## config.mk

```make
export PLATFORM = asap7
export DESIGN_NAME = adder_operand_fifo
export DESIGN_NICKNAME = d
export VERILOG_FILES = /design/src/rtl/adder_operand_fifo.sv
export SDC_FILE = /design/constraint.sdc
export NUM_CORES = 1
export LEC_CHECK = 0
export ABC_AREA = 1
export BUFFER_PORTS_ARGS = -buffer_cell BUFx4_ASAP7_75t_R
export CAP_MARGIN = 25
export CORE_MARGIN = 1
export CORE_UTILIZATION = 45
export CORNER = TC
export CTS_BUF_LIST = BUFx8_ASAP7_75t_R
export DETAILED_ROUTE_END_ITERATION = 10
export GPL_TIMING_DRIVEN = 1
export SYNTH_ARGS = -nofsm -noshare
export SYNTH_HDL_FRONTEND = slang
export SYNTH_SLANG_ARGS = --single-unit
```

## constraint.sdc

```tcl
# times in ps, capacitances in fF
create_clock -name Clk -period 380 [get_ports Clk]
set_input_delay 38 -clock Clk [delete_from_list [all_inputs] [get_ports Clk]]
set_output_delay 38 -clock Clk [all_outputs]
set_load 1 [all_outputs]
```

## src/rtl/adder_operand_fifo.sv

```systemverilog
// First-word-fall-through FIFO of operand pairs feeding the ripple adder.
// Every output is a flop, so the adder inputs and both handshakes are free of input-to-output paths.
module adder_operand_fifo #(
    parameter  int WIDTH = 16,
    parameter  int DEPTH = 4,
    localparam int CNTW  = $clog2(DEPTH + 1)
) (
    input  logic             Clk,
    input  logic             Rst,
    input  logic             InValid,
    output logic             InReady,
    input  logic [WIDTH-1:0] InA,
    input  logic [WIDTH-1:0] InB,
    output logic             OutValid,
    input  logic             OutReady,
    output logic [WIDTH-1:0] OutA,
    output logic [WIDTH-1:0] OutB,
    output logic [CNTW-1:0]  Count,
    output logic             Overflow
);

    localparam int             PTRW     = $clog2(DEPTH);
    localparam logic [PTRW-1:0] PTR_ONE  = PTRW'(1);
    localparam logic [CNTW-1:0] CNT_ONE  = CNTW'(1);
    localparam logic [CNTW-1:0] CNT_FULL = CNTW'(DEPTH);
    localparam logic [CNTW-1:0] CNT_ZERO = CNTW'(0);

    logic [WIDTH-1:0] mem_a_r [DEPTH];
    logic [WIDTH-1:0] mem_b_r [DEPTH];
    logic [PTRW-1:0]  wr_ptr_r;
    logic [PTRW-1:0]  rd_ptr_r;
    logic [CNTW-1:0]  count_r;
    logic             in_ready_r;
    logic             out_valid_r;
    logic [WIDTH-1:0] out_a_r;
    logic [WIDTH-1:0] out_b_r;
    logic             overflow_r;

    logic             push_s;
    logic             pop_s;
    logic [PTRW-1:0]  wr_ptr_nxt_s;
    logic [PTRW-1:0]  rd_ptr_nxt_s;
    logic [CNTW-1:0]  count_nxt_s;
    logic [WIDTH-1:0] head_a_nxt_s;
    logic [WIDTH-1:0] head_b_nxt_s;

    assign push_s = InValid & in_ready_r;
    assign pop_s  = out_valid_r & OutReady;

    // Pointer and occupancy update for this edge's handshakes.
    always_comb begin
        wr_ptr_nxt_s = wr_ptr_r;
        rd_ptr_nxt_s = rd_ptr_r;
        count_nxt_s  = count_r;
        case ({push_s, pop_s})
            2'b10: begin
                wr_ptr_nxt_s = wr_ptr_r + PTR_ONE;
                count_nxt_s  = count_r + CNT_ONE;
            end
            2'b01: begin
                rd_ptr_nxt_s = rd_ptr_r + PTR_ONE;
                count_nxt_s  = count_r - CNT_ONE;
            end
            2'b11: begin
                wr_ptr_nxt_s = wr_ptr_r + PTR_ONE;
                rd_ptr_nxt_s = rd_ptr_r + PTR_ONE;
            end
            default: begin
                wr_ptr_nxt_s = wr_ptr_r;
                rd_ptr_nxt_s = rd_ptr_r;
                count_nxt_s  = count_r;
            end
        endcase
    end

    // Next head entry; the slot being written this edge becomes the head when the FIFO
    // held zero entries (push only) or one entry (push with pop), so forward it from the input.
    always_comb begin
        head_a_nxt_s = {WIDTH{1'b0}};
        head_b_nxt_s = {WIDTH{1'b0}};
        if (count_nxt_s == CNT_ZERO) begin
            head_a_nxt_s = {WIDTH{1'b0}};
            head_b_nxt_s = {WIDTH{1'b0}};
        end else if (push_s && (wr_ptr_r == rd_ptr_nxt_s)) begin
            head_a_nxt_s = InA;
            head_b_nxt_s = InB;
        end else begin
            head_a_nxt_s = mem_a_r[rd_ptr_nxt_s];
            head_b_nxt_s = mem_b_r[rd_ptr_nxt_s];
        end
    end

    // Operand storage; contents are don't-care after reset so no reset term.
    always_ff @(posedge Clk) begin
        if (push_s && !Rst) begin
            mem_a_r[wr_ptr_r] <= InA;
            mem_b_r[wr_ptr_r] <= InB;
        end
    end

    // Control state and registered outputs; reset wins over any handshake.
    always_ff @(posedge Clk) begin
        if (Rst) begin
            wr_ptr_r    <= {PTRW{1'b0}};
            rd_ptr_r    <= {PTRW{1'b0}};
            count_r     <= CNT_ZERO;
            in_ready_r  <= 1'b1;
            out_valid_r <= 1'b0;
            out_a_r     <= {WIDTH{1'b0}};
            out_b_r     <= {WIDTH{1'b0}};
            overflow_r  <= 1'b0;
        end else begin
            wr_ptr_r    <= wr_ptr_nxt_s;
            rd_ptr_r    <= rd_ptr_nxt_s;
            count_r     <= count_nxt_s;
            in_ready_r  <= (count_nxt_s != CNT_FULL);
            out_valid_r <= (count_nxt_s != CNT_ZERO);
            out_a_r     <= head_a_nxt_s;
            out_b_r     <= head_b_nxt_s;
            overflow_r  <= overflow_r | (InValid & ~in_ready_r);
        end
    end

    assign InReady  = in_ready_r;
    assign OutValid = out_valid_r;
    assign OutA     = out_a_r;
    assign OutB     = out_b_r;
    assign Count    = count_r;
    assign Overflow = overflow_r;

endmodule

```

After elaboration in Yosys (flattened, before gate mapping). Memory sizes are Yosys's and may differ from the RTL's. A register that Yosys moved wholly into a read port is not among the register bits. Index checks and enable logic that the tools add are counted.

Register bits after elaboration: 10. RAM bits: 128. Input bits: 36. Output and inout bits: 38. Logic and storage cells: 32. Memories: 2.

Memory list: mem_a_r (words 4, bits a word 16, read ports 1, clocked after Yosys merged registers in 1, wr ports 1, line 28) `logic [WIDTH-1:0] mem_a_r [DEPTH];`; mem_b_r (words 4, bits a word 16, read ports 1, clocked after Yosys merged registers in 1, wr ports 1, line 29) `logic [WIDTH-1:0] mem_b_r [DEPTH];`.

Add/sub/neg operators: 4. Equal/unequal tests: 4. Mux-type cells: 4. Bitwise operators: 5. Reduce and logical (&&, ||, !) cells: 7.

Operator list (count): $pmux 3 s2 (1); $reduce_or 2->1 (3); $add 2x1->2 const B (2); $eq 2x2->1 const B (2); $add 3x1->3 const B (1); $and 1x1->1 (3); $logic_not 3->1 (1); $ne 3x3->1 const B (1); $reduce_bool 3->1 (1); $sub 3x1->3 const B (1); $eq 2x1->1 const B (1); $mux 1 (2); $mux 2 (1); $logic_and 1x1->1 (1); $logic_not 1->1 (1); $not 1->1 (1); $or 1x1->1 (1).

Longest topological paths before layout. Gate-level depths: netlist of run 1.

Depth in word-level cells: 5. Mapped depth: 12. Gate-level depth less buffers: 11.

Least setup slack after synthesis of run 1. Ideal clock, no wire load.

Path type: reg2reg. From: reg in_ready_r (netlist: InReady). To: reg out_a_r[15] (netlist: OutA[15]), read port of mem_a_r. Library setup time: 21.3 ps. Data arrival time: 304.6 ps. Data required time: 358.7 ps. Path slack: 54.1 ps. Stages on the path, launching flop included: 12. Path buffers: 1. Clock period less this slack: 325.9 ps. Path through: DFFHQNx1 -> INVx2 -> NAND2x2 -> NAND2x2 -> FAx1 -> INVx1 -> OAI21x1 -> NAND2x1 -> AOI21x1 -> NOR2x2 -> BUFx3 -> AOI21x1.

Longest elaborated chain between the ends: 5. Elaborated cells on any way between the ends: 9. Classes of those cells: eq/ne: 3; mux: 2; bitwise: 1; reduce/logical: 3.

Ends and longest elaborated chain: from (decl) (line 33) `logic in_ready_r;`; from (signal assigned) (line 116) `in_ready_r <= (count_nxt_s != CNT_FULL);`; $and 1x1->1 * (line 47) `assign push_s = InValid & in_ready_r;`; $eq 2x1->1 or $eq 2x2->1 (tied branches) (line 55) `case ({push_s, pop_s})`; $pmux 3 s2 (line 55); $logic_not 3->1 (line 81) `if (count_nxt_s == CNT_ZERO) begin`; $reduce_or 2->1 (no source line); to (decl) (line 35) `logic [WIDTH-1:0] out_a_r;`.

Mark *: on every way between the ends. The rest lies on a longest branch, timed or not. A chain may end at the register's enable or synchronous reset.

Worst setup path after layout of run 1. Ends and elaborated chain as after synthesis.

==> summary.txt, run 1 <==
Power and ir drop
  • LEAKAGE: approximately 0.11 uW
  • Pwr/cell area: 19800 mW/mm^2
  • Worst vdd ir: 0.00728 V

Yosys
  • Cells after synthesis: 920
  • Top cell type's share of synthesized area: 40.2%
  • Netlist cell types: 23
  • Synthesized flop and latch total: 170
  • Post-Syn Nets: between 900 and 1000
  • Ranking of synthesized cells by area: DFFHQNx1 (40%), NOR2x1 (12%), AOI21x1 (9.6%)
  • Most area-hungry cell type in the Yosys netlist: DFFHQNx1
  • Synthesized area: 123 sq um
  • Post-synthesis sequential area ratio: between 40 and 50%
  • Avg Cell Area, Syn: 0.134 sq um
  • Synth warnings: 1

Cells and area
  • Area Overhead vs Synth: 11.0%
  • Share of post-route cells with drive strength above 1: 16.0%
  • Commonest non-fill, non-tap cell in the layout: DFFHQNx1
  • # diodes: 0
  • Most frequent cells in the layout: DFFHQNx1 (170), NOR2x1 (168), AO21x1 (130)
  • FF/Latch Area: 49.6 sq um
  • Fin nets: 1007
  • Post-route core utilization: 50.3%
  • Filler cells: approximately 1500
  • Finished Layout Cells: 1105
  • Combined area of the multi-input logic cells: 65.7 sq um

Global routing
  • Pin count of the biggest net entering global routing: 65
  • Total track usage: 8.64%
  • First-pass GRT wire length: roughly 3.8 mm
  • Vias in the first global route: 7433
  • GR Overflow Total: 0

Detailed routing
  • DR vias/cell: slightly below 7
  • Routed Antenna Nets: 0
  • DRC: 0
  • Uppermost routed layer: M5
  • WL M4: approximately 120 microns
  • Routed WL: 2.36 mm
  • Iter 0 DRT Violations: 144
  • DRT Pass-1 Iters: 2
  • M2 Routed Length: 1.03 mm
  • Total vias in the final route: 7674
  • Routed length per instance: 2.13 microns
  • DR WL M3: 1.16 mm

Min path
  • Min-Delay Path Class: in2reg
  • Hold Path Origin: InA[2]

Timing
  • Clock Skew: 5.05 ps
  • Pins Over Slew Limit: 0
  • Final setup vio count: 0
  • Fmax: 2900 MHz
  • Worst slew pin tran: 156 ps
  • Endpoints failing hold: 0
  • Relative slew margins: 51.3%
  • Tcrit/Tclk final: 90.7%
  • RSZ-0062 raised after global routing: false
  • Final min period: 345 ps
  • Final TNS setup: 0 ps

Critical path
  • Startpoint types: register
  • Critical Path RT: 430 ps
  • R2r setup slk: 35 ps
  • CP Launch Point: InReady
  • Critical Path End Type: register
  • Crit Path Max Fanout: 33
  • CP Data Arrival Time: roughly 390 ps
  • R2r startpoint: InReady
  • Critical path class: reg2reg

Clocking
  • CTS Buffer Depth: 2
  • Cts bufs inserted: 17
  • CTS tree: built
  • Worst-Skew Late Latency: 65 ps
  • Clk root buf: BUFx8
  • Post_cts resized: 0
  • Post-CTS setup buffer count: 0
  • Clk sink count: 170
  • CTS H-tree depth: 4
  • Clock Pin Slew Worst Setup and Hold Paths: 21 ps

Placement
  • Buffers on Ports: 73
  • Placed instance count: 1068
  • GP Congestion: roughly 0.52
  • Hpwl dp: approximately 1.4 mm

Floorplanning
  • Core area: 272 sq um
  • Num ports: 74
  • Initial core utilization: 45.3%
  • Chip width: 18.6 microns
  • Die area: 344 sq um
  • DIE HEIGHT: approximately 19 microns
  • Row cnt: 61

Run status
  • Status: finished, final reports clean

Run
  • Maxcap violations: 0
[layer usage]
| layer | global-route usage (%) | vias up |
|---|---|---|
| M5 | 1.80 | 0 |
| M4 | 2.43 | 57 |
| M2 | 20.3 | 4262 |
| M3 | 17.6 | 236 |
| M1 | - | 3119 |
| M7 | 0 | - |
| M6 | 0 | 0 |
[cell families after synthesis]
group / Yosys count / synth area share (%)
buffers and inverters: 123 / 6.52
adder cells (fa/ha/maj): 1 / 0.166
XOR/XNOR: 4 / 0.532
AO/OA/AOI/OAI: 302 / 25.5
AND/OR/NAND/NOR: 320 / 27.1
flip-flops: 170 / 40.2
[final timing paths]
kind / depth (start not counted) / endpoint
worst max-delay path: 12 / OutA[15]
worst max register to register: 12 / OutA[15]
worst min-delay path: 2 / mem_a_r[0][2]
worst min register to register: 2 / mem_a_r[2][14]
[through the flow]
stage	setup WS, ps	power (uW)	hold slack [ps]	cell area (sq um)
final	35.4	2700	4.28	137
after floorplan	54.1	2170	46.2	123
after global routing	20.0	2810	0.0124	137
after global placement	41.0	2340	69.0	131
after detailed placement	38.7	2340	69.2	131
after CTS	37.0	2720	1.51	137
[synth_stat cells]
cell type    n
DFFHQNx1   170
NOR2x1     168
AO21x1     130
AOI21x1    101
OAI21x1     69
NAND2x1     68
BUFx2       46
INVx1       45
NAND3x1     35
NOR3x1      32
BUFx3       24
AND3x1       5
NAND2x2      5
INVx2        4
NOR2x2       4
BUFx4        3
XOR2x2       3
AND2x2       2
OA21x2       2
FAx1         1
INVx3        1
OR3x1        1
XOR2x1       1
[registers in the layout, indices dropped and copies added (netlist names)]
register  flops
mem_a_r      64
mem_b_r      64
OutA         16
OutB         16
Count         3
rd_ptr_r      2
wr_ptr_r      2
InReady       1
OutValid      1
Overflow      1
[where the power goes]
group	switching [uW]	internal, uW
combinational	622	523
sequential	199	969
clock	219	173
[worst max-delay path: stages, from the launching register on]
cell,delay (ps)
DFFHQNx1,65
INVx2,16
NAND2x2,27
NAND2x2,17
FAx1,34
INVx1,20
OAI21x1,12
NAND2x1,14
AND2x2,24
NOR2x2,16
NOR2x2,14
BUFx10,36
AOI21x1,21
[cell type report]
type                    instances  share of cell area, %
inverters                      50                   1.67
clock buffers                  17                   2.17
multi-input cells             627                   48.0
clock inverters                15                   1.63
well taps                     122                   2.60
flip-flops and latches        170                   36.2
repair buffers                104                   7.71
[timing repair]
action / CTS / global route
setup endpoints to repair: 0 / 0
hold buffers: 1 / 4
endpoints found under the hold margin: 4 / 10
Power figures use the tool's default switching activity.
==> run 2, diff against run 1 <==
--- a/config.mk
+++ b/config.mk
@@ -5,7 +5,7 @@
 export SDC_FILE = /design/constraint.sdc
 export NUM_CORES = 1
 export LEC_CHECK = 0
-export ABC_AREA = 1
+export ABC_CLOCK_PERIOD_IN_PS = 380
 export BUFFER_PORTS_ARGS = -buffer_cell BUFx4_ASAP7_75t_R
 export CAP_MARGIN = 25
 export CORE_MARGIN = 1
==> run 2 against run 1 <==
- sequential power fell by 13%
- die area decreased by 6.3%
- clock skew is 0.062 ps higher
- final cell count decreased by 4.4%
- setup slack got worse by 7.8 ps
- highest routed layer unchanged
==> summary.txt, run 2 <==
Yosys
  • Top cell type's share of synthesized area: 43.3%
  • Post-Syn Nets: 909
  • Top_reg_cell synth: DFFHQNx1
  • Async SR Flop Fraction: 0%
  • Synthesized area: 115 sq um
  • Synthesized flop and latch total: 170
  • Synth warnings: 1
  • Commonest cells post-synth: DFFHQNx1 (170), INVx1 (107), NAND2x1 (101)
  • Ranking of synthesized cells by area: DFFHQNx1 (43%), NAND2x1 (7.7%), NOR2x1 (7.6%)
  • Avg Cell Area, Syn: 0.131 sq um
  • Post-synthesis sequential area ratio: 43.3%
  • Cells after synthesis: 872
  • Most area-hungry cell type in the Yosys netlist: DFFHQNx1
  • Most common cell in the synthesized netlist: DFFHQNx1
  • Netlist cell types: 30

Clocking
  • Cts hold-fix bufs: 3
  • CTS Buffer Depth: 2
  • Cts bufs inserted: 17
  • Clk sink count: 170
  • Post-CTS setup buffer count: 0
  • CTS H-tree depth: 4
  • Clock Pin Slew Worst Setup and Hold Paths: 21 ps
  • Worst-Skew Late Latency: between 60 and 70 ps
  • Clk root buf: BUFx8
  • Post_cts resized: 0
  • CTS tree: built

Timing
  • Final min period: about 350 ps
  • Final hold slack: 3.31 ps
  • Endpoints failing hold: 0
  • Fmax: 2840 MHz
  • Relative slew margins: between 50% and 60%
  • Final TNS setup: 0 ps
  • Worst slew pin tran: 131 ps
  • Final WS setup: roughly 28 ps
  • Pins Over Slew Limit: 0
  • RSZ-0062 raised after global routing: false
  • Tcrit/Tclk final: between 90% and 100%
  • Clock Skew: 5.11 ps
  • Final setup vio count: 0

Placement
  • Hpwl dp: 1.31 mm
  • Buffers on Ports: 73
  • Placed instance count: 1020
  • GP Congestion: 0.525
  • Worst slack, placed: roughly 34 ps

Global routing
  • GR Overflow Total: 0
  • Vias in the first global route: 6896
  • Total track usage: under 10%
  • Pin count of the biggest net entering global routing: 65
  • First-pass GRT wire length: 3.45 mm

Detailed routing
  • Total vias in the final route: 7297
  • Routed Antenna Nets: 0
  • Routed WL: 2.14 mm
  • DR vias/cell: 6.91
  • Routed length per instance: approximately 2.0 microns
  • Iter 0 DRT Violations: 137
  • DRT Pass-1 Iters: 4
  • DRC: 0

Power and ir drop
  • Power share of the clock group: 18.7%
  • LEAKAGE: 0.106 uW
  • Sw Pwr: 682 uW
  • Pwr/cell area: 17200 mW/mm^2
  • Combinational share of power: 34.9%
  • Reg power frac: 46.4%
  • Net Sw Frac: ~31%
  • Worst vdd ir: 0.00427 V
  • P_int: around 1500 uW

Critical path
  • Critical Path End Type: register
  • Critical Path RT: 438 ps
  • Startpoint types: register
  • CP Data Arrival Time: between 400 and 500 ps
  • Critical path class: reg2reg
  • Crit Path Max Fanout: 33

Floorplanning
  • Row cnt: 58
  • Core area: between 200 and 250 sq um
  • Chip width: about 18 microns
  • Die area: between 300 and 400 sq um
  • Num ports: 74
  • Initial core utilization: 45.9%
  • DIE HEIGHT: 18.0 microns

Min path
  • Min-Delay Path Class: in2reg

Cells and area
  • Area Overhead vs Synth: 12.1%
  • Fin nets: 964
  • Commonest non-fill, non-tap cell in the layout: DFFHQNx1
  • Post-route core utilization: between 50 and 60%
  • Largest regs: mem_a_r x64, mem_b_r x64
  • Most frequent cells in the layout: DFFHQNx1 (170), INVx1 (107), NAND2x1 (101)
  • # diodes: 0
  • Share of post-route cells with drive strength above 1: 33.2%
  • Filler cells: 1244
  • Finished Layout Cells: ~1100

Run
  • Maxcap violations: 0

Run status
  • Status: finished, final reports clean
-- run 2: cell count changes in the layout (fill, tap and decap cells not counted), sizes merged, moves of 34 or more --
cell | before | now
OA211 | 0 | 66
OA21 | 2 | 36
NAND3 | 35 | 0
OR2 | 0 | 34
AOI21 | 101 | 1
OAI21 | 69 | 1
INV | 61 | 118
NOR2 | 172 | 101
-- run 2: cell families after synthesis --
| group | Yosys count | synth area share, % |
|---|---|---|
| AND/OR/NAND/NOR | 286 | 22.1 |
| AO/OA/AOI/OAI | 236 | 24.3 |
| buffers and inverters | 172 | 9.18 |
| flip-flops | 170 | 43.3 |
| XOR/XNOR | 7 | 1.01 |
| adder cells (fa/ha/maj) | 1 | 0.178 |
-- run 2: area by class of cell --
class,count,area [sq um],share of cell area (%)
Inverter,110,4.90,3.82
Timing Repair Buffer,98,10.1,7.87
Multi-Input combinational cell,530,54.5,42.4
Clock inverter,14,2.78,2.17
Tap cell,116,3.38,2.63
Clock buffer,18,3.15,2.45
Sequential cell,170,49.6,38.6
-- run 2: metal layers --
metal	share of wire (%)	vias to the layer above	global-route usage (%)	routed length, microns
M2	42	4010	19.4	904
M7	0	-	0	0
M1	-	2942	-	-
M4	6.7	51	2.28	143
M3	49	294	16.7	1050
M6	0	0	0	0
M5	2.1	0	1.94	44
-- run 2: power by group through the flow --
| stage | clock (uW) | combinational, uW | sequential, uW |
|---|---|---|---|
| floorplan | 0 | 659 | 1030 |
| global placement | 0 | 762 | 1040 |
| detailed placement | 0 | 769 | 1050 |
| CTS | 417 | 774 | 1020 |
| global route | 431 | 811 | 1040 |
| finish | 411 | 769 | 1020 |
-- run 2: path summary, 6_finish.rpt --
check,from,end,slack [ps],cells past startpoint
max,OutValid,OutB[8],28,9
min,InB[11],mem_b_r[2][11],3,2
max reg2reg,OutValid,OutB[8],28,9
min reg2reg,mem_b_r[1][5],mem_b_r[1][5],65,2
-- run 2: worst max-delay path, stage by stage, from the launching register on --
cell	delay [ps]
DFFHQNx1	68
INVx4	14
OA211x2	45
INVx1	16
FAx1	61
NOR2x1	17
AO21x1	28
AOI21x1	13
BUFx10	32
OA211x2	45
-- run 2: metrics by stage --
stage | total power [uW] | area [sq um]
global placement | 1810 | 122
detailed placement | 1810 | 122
floorplan | 1690 | 115
finish | 2200 | 128
global route | 2280 | 128
CTS | 2220 | 128
==> run 3, diff against run 2 <==
--- a/config.mk
+++ b/config.mk
@@ -8,12 +8,15 @@
 export ABC_CLOCK_PERIOD_IN_PS = 380
 export BUFFER_PORTS_ARGS = -buffer_cell BUFx4_ASAP7_75t_R
 export CAP_MARGIN = 25
+export CELL_PAD_IN_SITES_DETAIL_PLACEMENT = 1
+export CELL_PAD_IN_SITES_GLOBAL_PLACEMENT = 2
 export CORE_MARGIN = 1
-export CORE_UTILIZATION = 45
+export CORE_UTILIZATION = 41
 export CORNER = TC
 export CTS_BUF_LIST = BUFx8_ASAP7_75t_R
 export DETAILED_ROUTE_END_ITERATION = 10
 export GPL_TIMING_DRIVEN = 1
+export PLACE_DENSITY_LB_ADDON = 0.1
 export SYNTH_ARGS = -nofsm -noshare
 export SYNTH_HDL_FRONTEND = slang
 export SYNTH_SLANG_ARGS = --single-unit
==> run 3 against run 2 <==
- global-route usage is 0.14 points higher
- register-to-register slack worse by 14 ps
- first-iteration DRC count is 2.2% lower
- fmax is 3.8% lower
- final cell count is 2.0% higher
- total power is 0.14% higher
- clock power is 3% lower
- critical endpoint is now OutB[13]
==> summary.txt, run 3 (same netlist as run 2, synthesis figures left out) <==
Detailed routing
  • Routed WL: between 2 and 2.5 mm
  • DR WL M3: 1.14 mm
  • DRT Pass-1 Iters: 3
  • Routed Antenna Nets: 0
  • DRC: 0
  • M2 Routed Length: 1.05 mm
  • DR vias/cell: ~6.9
  • Routed length per instance: 2.21 microns
  • Iter 0 DRT Violations: between 100 and 150
  • WL M4: 147 microns
  • Total vias in the final route: 7395

Power and ir drop
  • P_int: ~1500 uW
  • Power, Total: ~2200 uW
  • LEAKAGE: ~0.11 uW
  • Worst vdd ir: 0.00536 V
  • Net Sw Frac: 31.0%
  • Reg power frac: 46.5%
  • Combinational share of power: 35.4%
  • Sw Pwr: 683 uW
  • Power share of the clock group: 18.1%
  • Pwr/cell area: between 15000 and 20000 mW/mm^2

Placement
  • Worst slack, placed: 29.6 ps
  • DP Area: 123 sq um
  • Hpwl dp: 1.53 mm
  • Buffers on Ports: 73
  • Placed instance count: 1032
  • GP Congestion: 0.520

Cells and area
  • Finished Layout Cells: 1077
  • Share of post-route cells with drive strength above 1: 34.2%
  • Commonest non-fill, non-tap cell in the layout: DFFHQNx1
  • Area Overhead vs Synth: 12.7%
  • Most frequent cells in the layout: DFFHQNx1 (170), INVx1 (107), NAND2x1 (101)
  • # diodes: 0
  • Largest regs: mem_a_r x64, mem_b_r x64
  • Post-route cell area: 129 sq um
  • Fin nets: 979

Critical path
  • Critical path class: reg2reg
  • Startpoint types: register
  • Crit Path Max Fanout: 33
  • R2r startpoint: OutValid
  • Critical path endpoint: OutB[13]
  • CP Data Arrival Time: 425 ps
  • R2r setup slk: 14 ps
  • Critical Path End Type: register
  • R2R depth: 9
  • Worst R2R End: OutB[13]
  • CP Launch Point: OutValid
  • Critical Path RT: 438 ps

Floorplanning
  • Initial core utilization: 41.7%
  • Core area: 275 sq um
  • Row cnt: a little over 60
  • Die area: 350 sq um
  • DIE HEIGHT: between 15 and 20 microns
  • Num ports: 74
  • Chip width: 18.7 microns

Global routing
  • Pin count of the biggest net entering global routing: 51
  • Vias in the first global route: around 7300
  • First-pass GRT wire length: approximately 3.7 mm
  • GR Overflow Total: 0
  • Total track usage: roughly 8.4%

Clocking
  • Post_cts resized: 0
  • Clk root buf: BUFx8
  • CTS Buffer Depth: 2
  • Cts bufs inserted: 17
  • Clock Pin Slew Worst Setup and Hold Paths: 21 ps
  • CTS H-tree depth: 4
  • CTS tree: built
  • Worst-Skew Late Latency: 67 ps
  • Clk sink count: 170

Timing
  • Worst slew pin tran: 131 ps
  • Clock Skew: 6.51 ps
  • Fmax: between 2000 and 3000 MHz
  • Relative slew margins: 59.2%
  • Final setup vio count: 0
  • Pins Over Slew Limit: 0
  • Final min period: 366 ps
  • Endpoints failing hold: 0
  • Tcrit/Tclk final: 96.4%
  • Final WS setup: 13.7 ps
  • Final TNS setup: 0 ps
  • RSZ-0062 raised after global routing: false

Min path
  • Min-Delay Path Class: in2reg

Run
  • Maxcap violations: 0

Run status
  • Status: finished, final reports clean
## run 3: layout make-up
class	instances	area (sq um)
fill	1742	146
multi-input combinational	530	54.5
sequential	170	49.6
timing repair buffer	113	11.4
inverter	110	4.90
tap	122	3.56
clock buffer	18	3.15
clock inverter	14	2.01
## run 3: per-stage QoR
stage,hold WS [ps],util (%)
after global placement,65.4,44.7
after floorplan,46.2,-
after detailed placement,65.7,44.7
after CTS,1.06,46.6
after global routing,0.0216,47.0
final,3.76,47.0
## run 3: routing by layer
metal	up-vias	part of all wire (%)	track usage, %
M7	-	0	0
M6	0	0	0
M5	0	1.8	1.70
M4	51	6.2	2.04
M3	285	48	17.0
M2	4087	44	20.3
M1	2972	-	-
## run 3: what timing repair did
| item | CTS | global route |
|---|---|---|
| hold buffers | 1 | 12 |
| setup buffers | 0 | 0 |
| endpoints found under the hold margin | 3 | 26 |
## run 3: worst min-delay path by stage
stage / start / cells after the start / endpoint
after floorplan: InA[6] / 1 / mem_a_r[0][6]
after global placement: mem_b_r[1][5] / 2 / mem_b_r[1][5]
after detailed placement: mem_b_r[1][13] / 2 / mem_b_r[1][13]
after CTS: InA[0] / 2 / mem_a_r[0][0]
after global routing: InA[2] / 2 / mem_a_r[3][2]
final: InA[6] / 2 / mem_a_r[0][6]
## run 3: power by group through the flow
stage	registers [uW]	logic [uW]	clock network (uW)
finish	1020	782	399
global route	1040	825	421
CTS	1030	787	404
detailed placement	1050	784	0
global placement	1050	773	0
floorplan	1030	659	0
## run 3: worst max-delay path, cell delays in order, from the launching register on
cell	delay (ps)
DFFHQNx1	69
INVx4	14
OA211x2	46
INVx1	16
FAx1	61
NOR2x1	18
AO21x1	28
AOI21x1	14
BUFx10	31
OA211x2	48
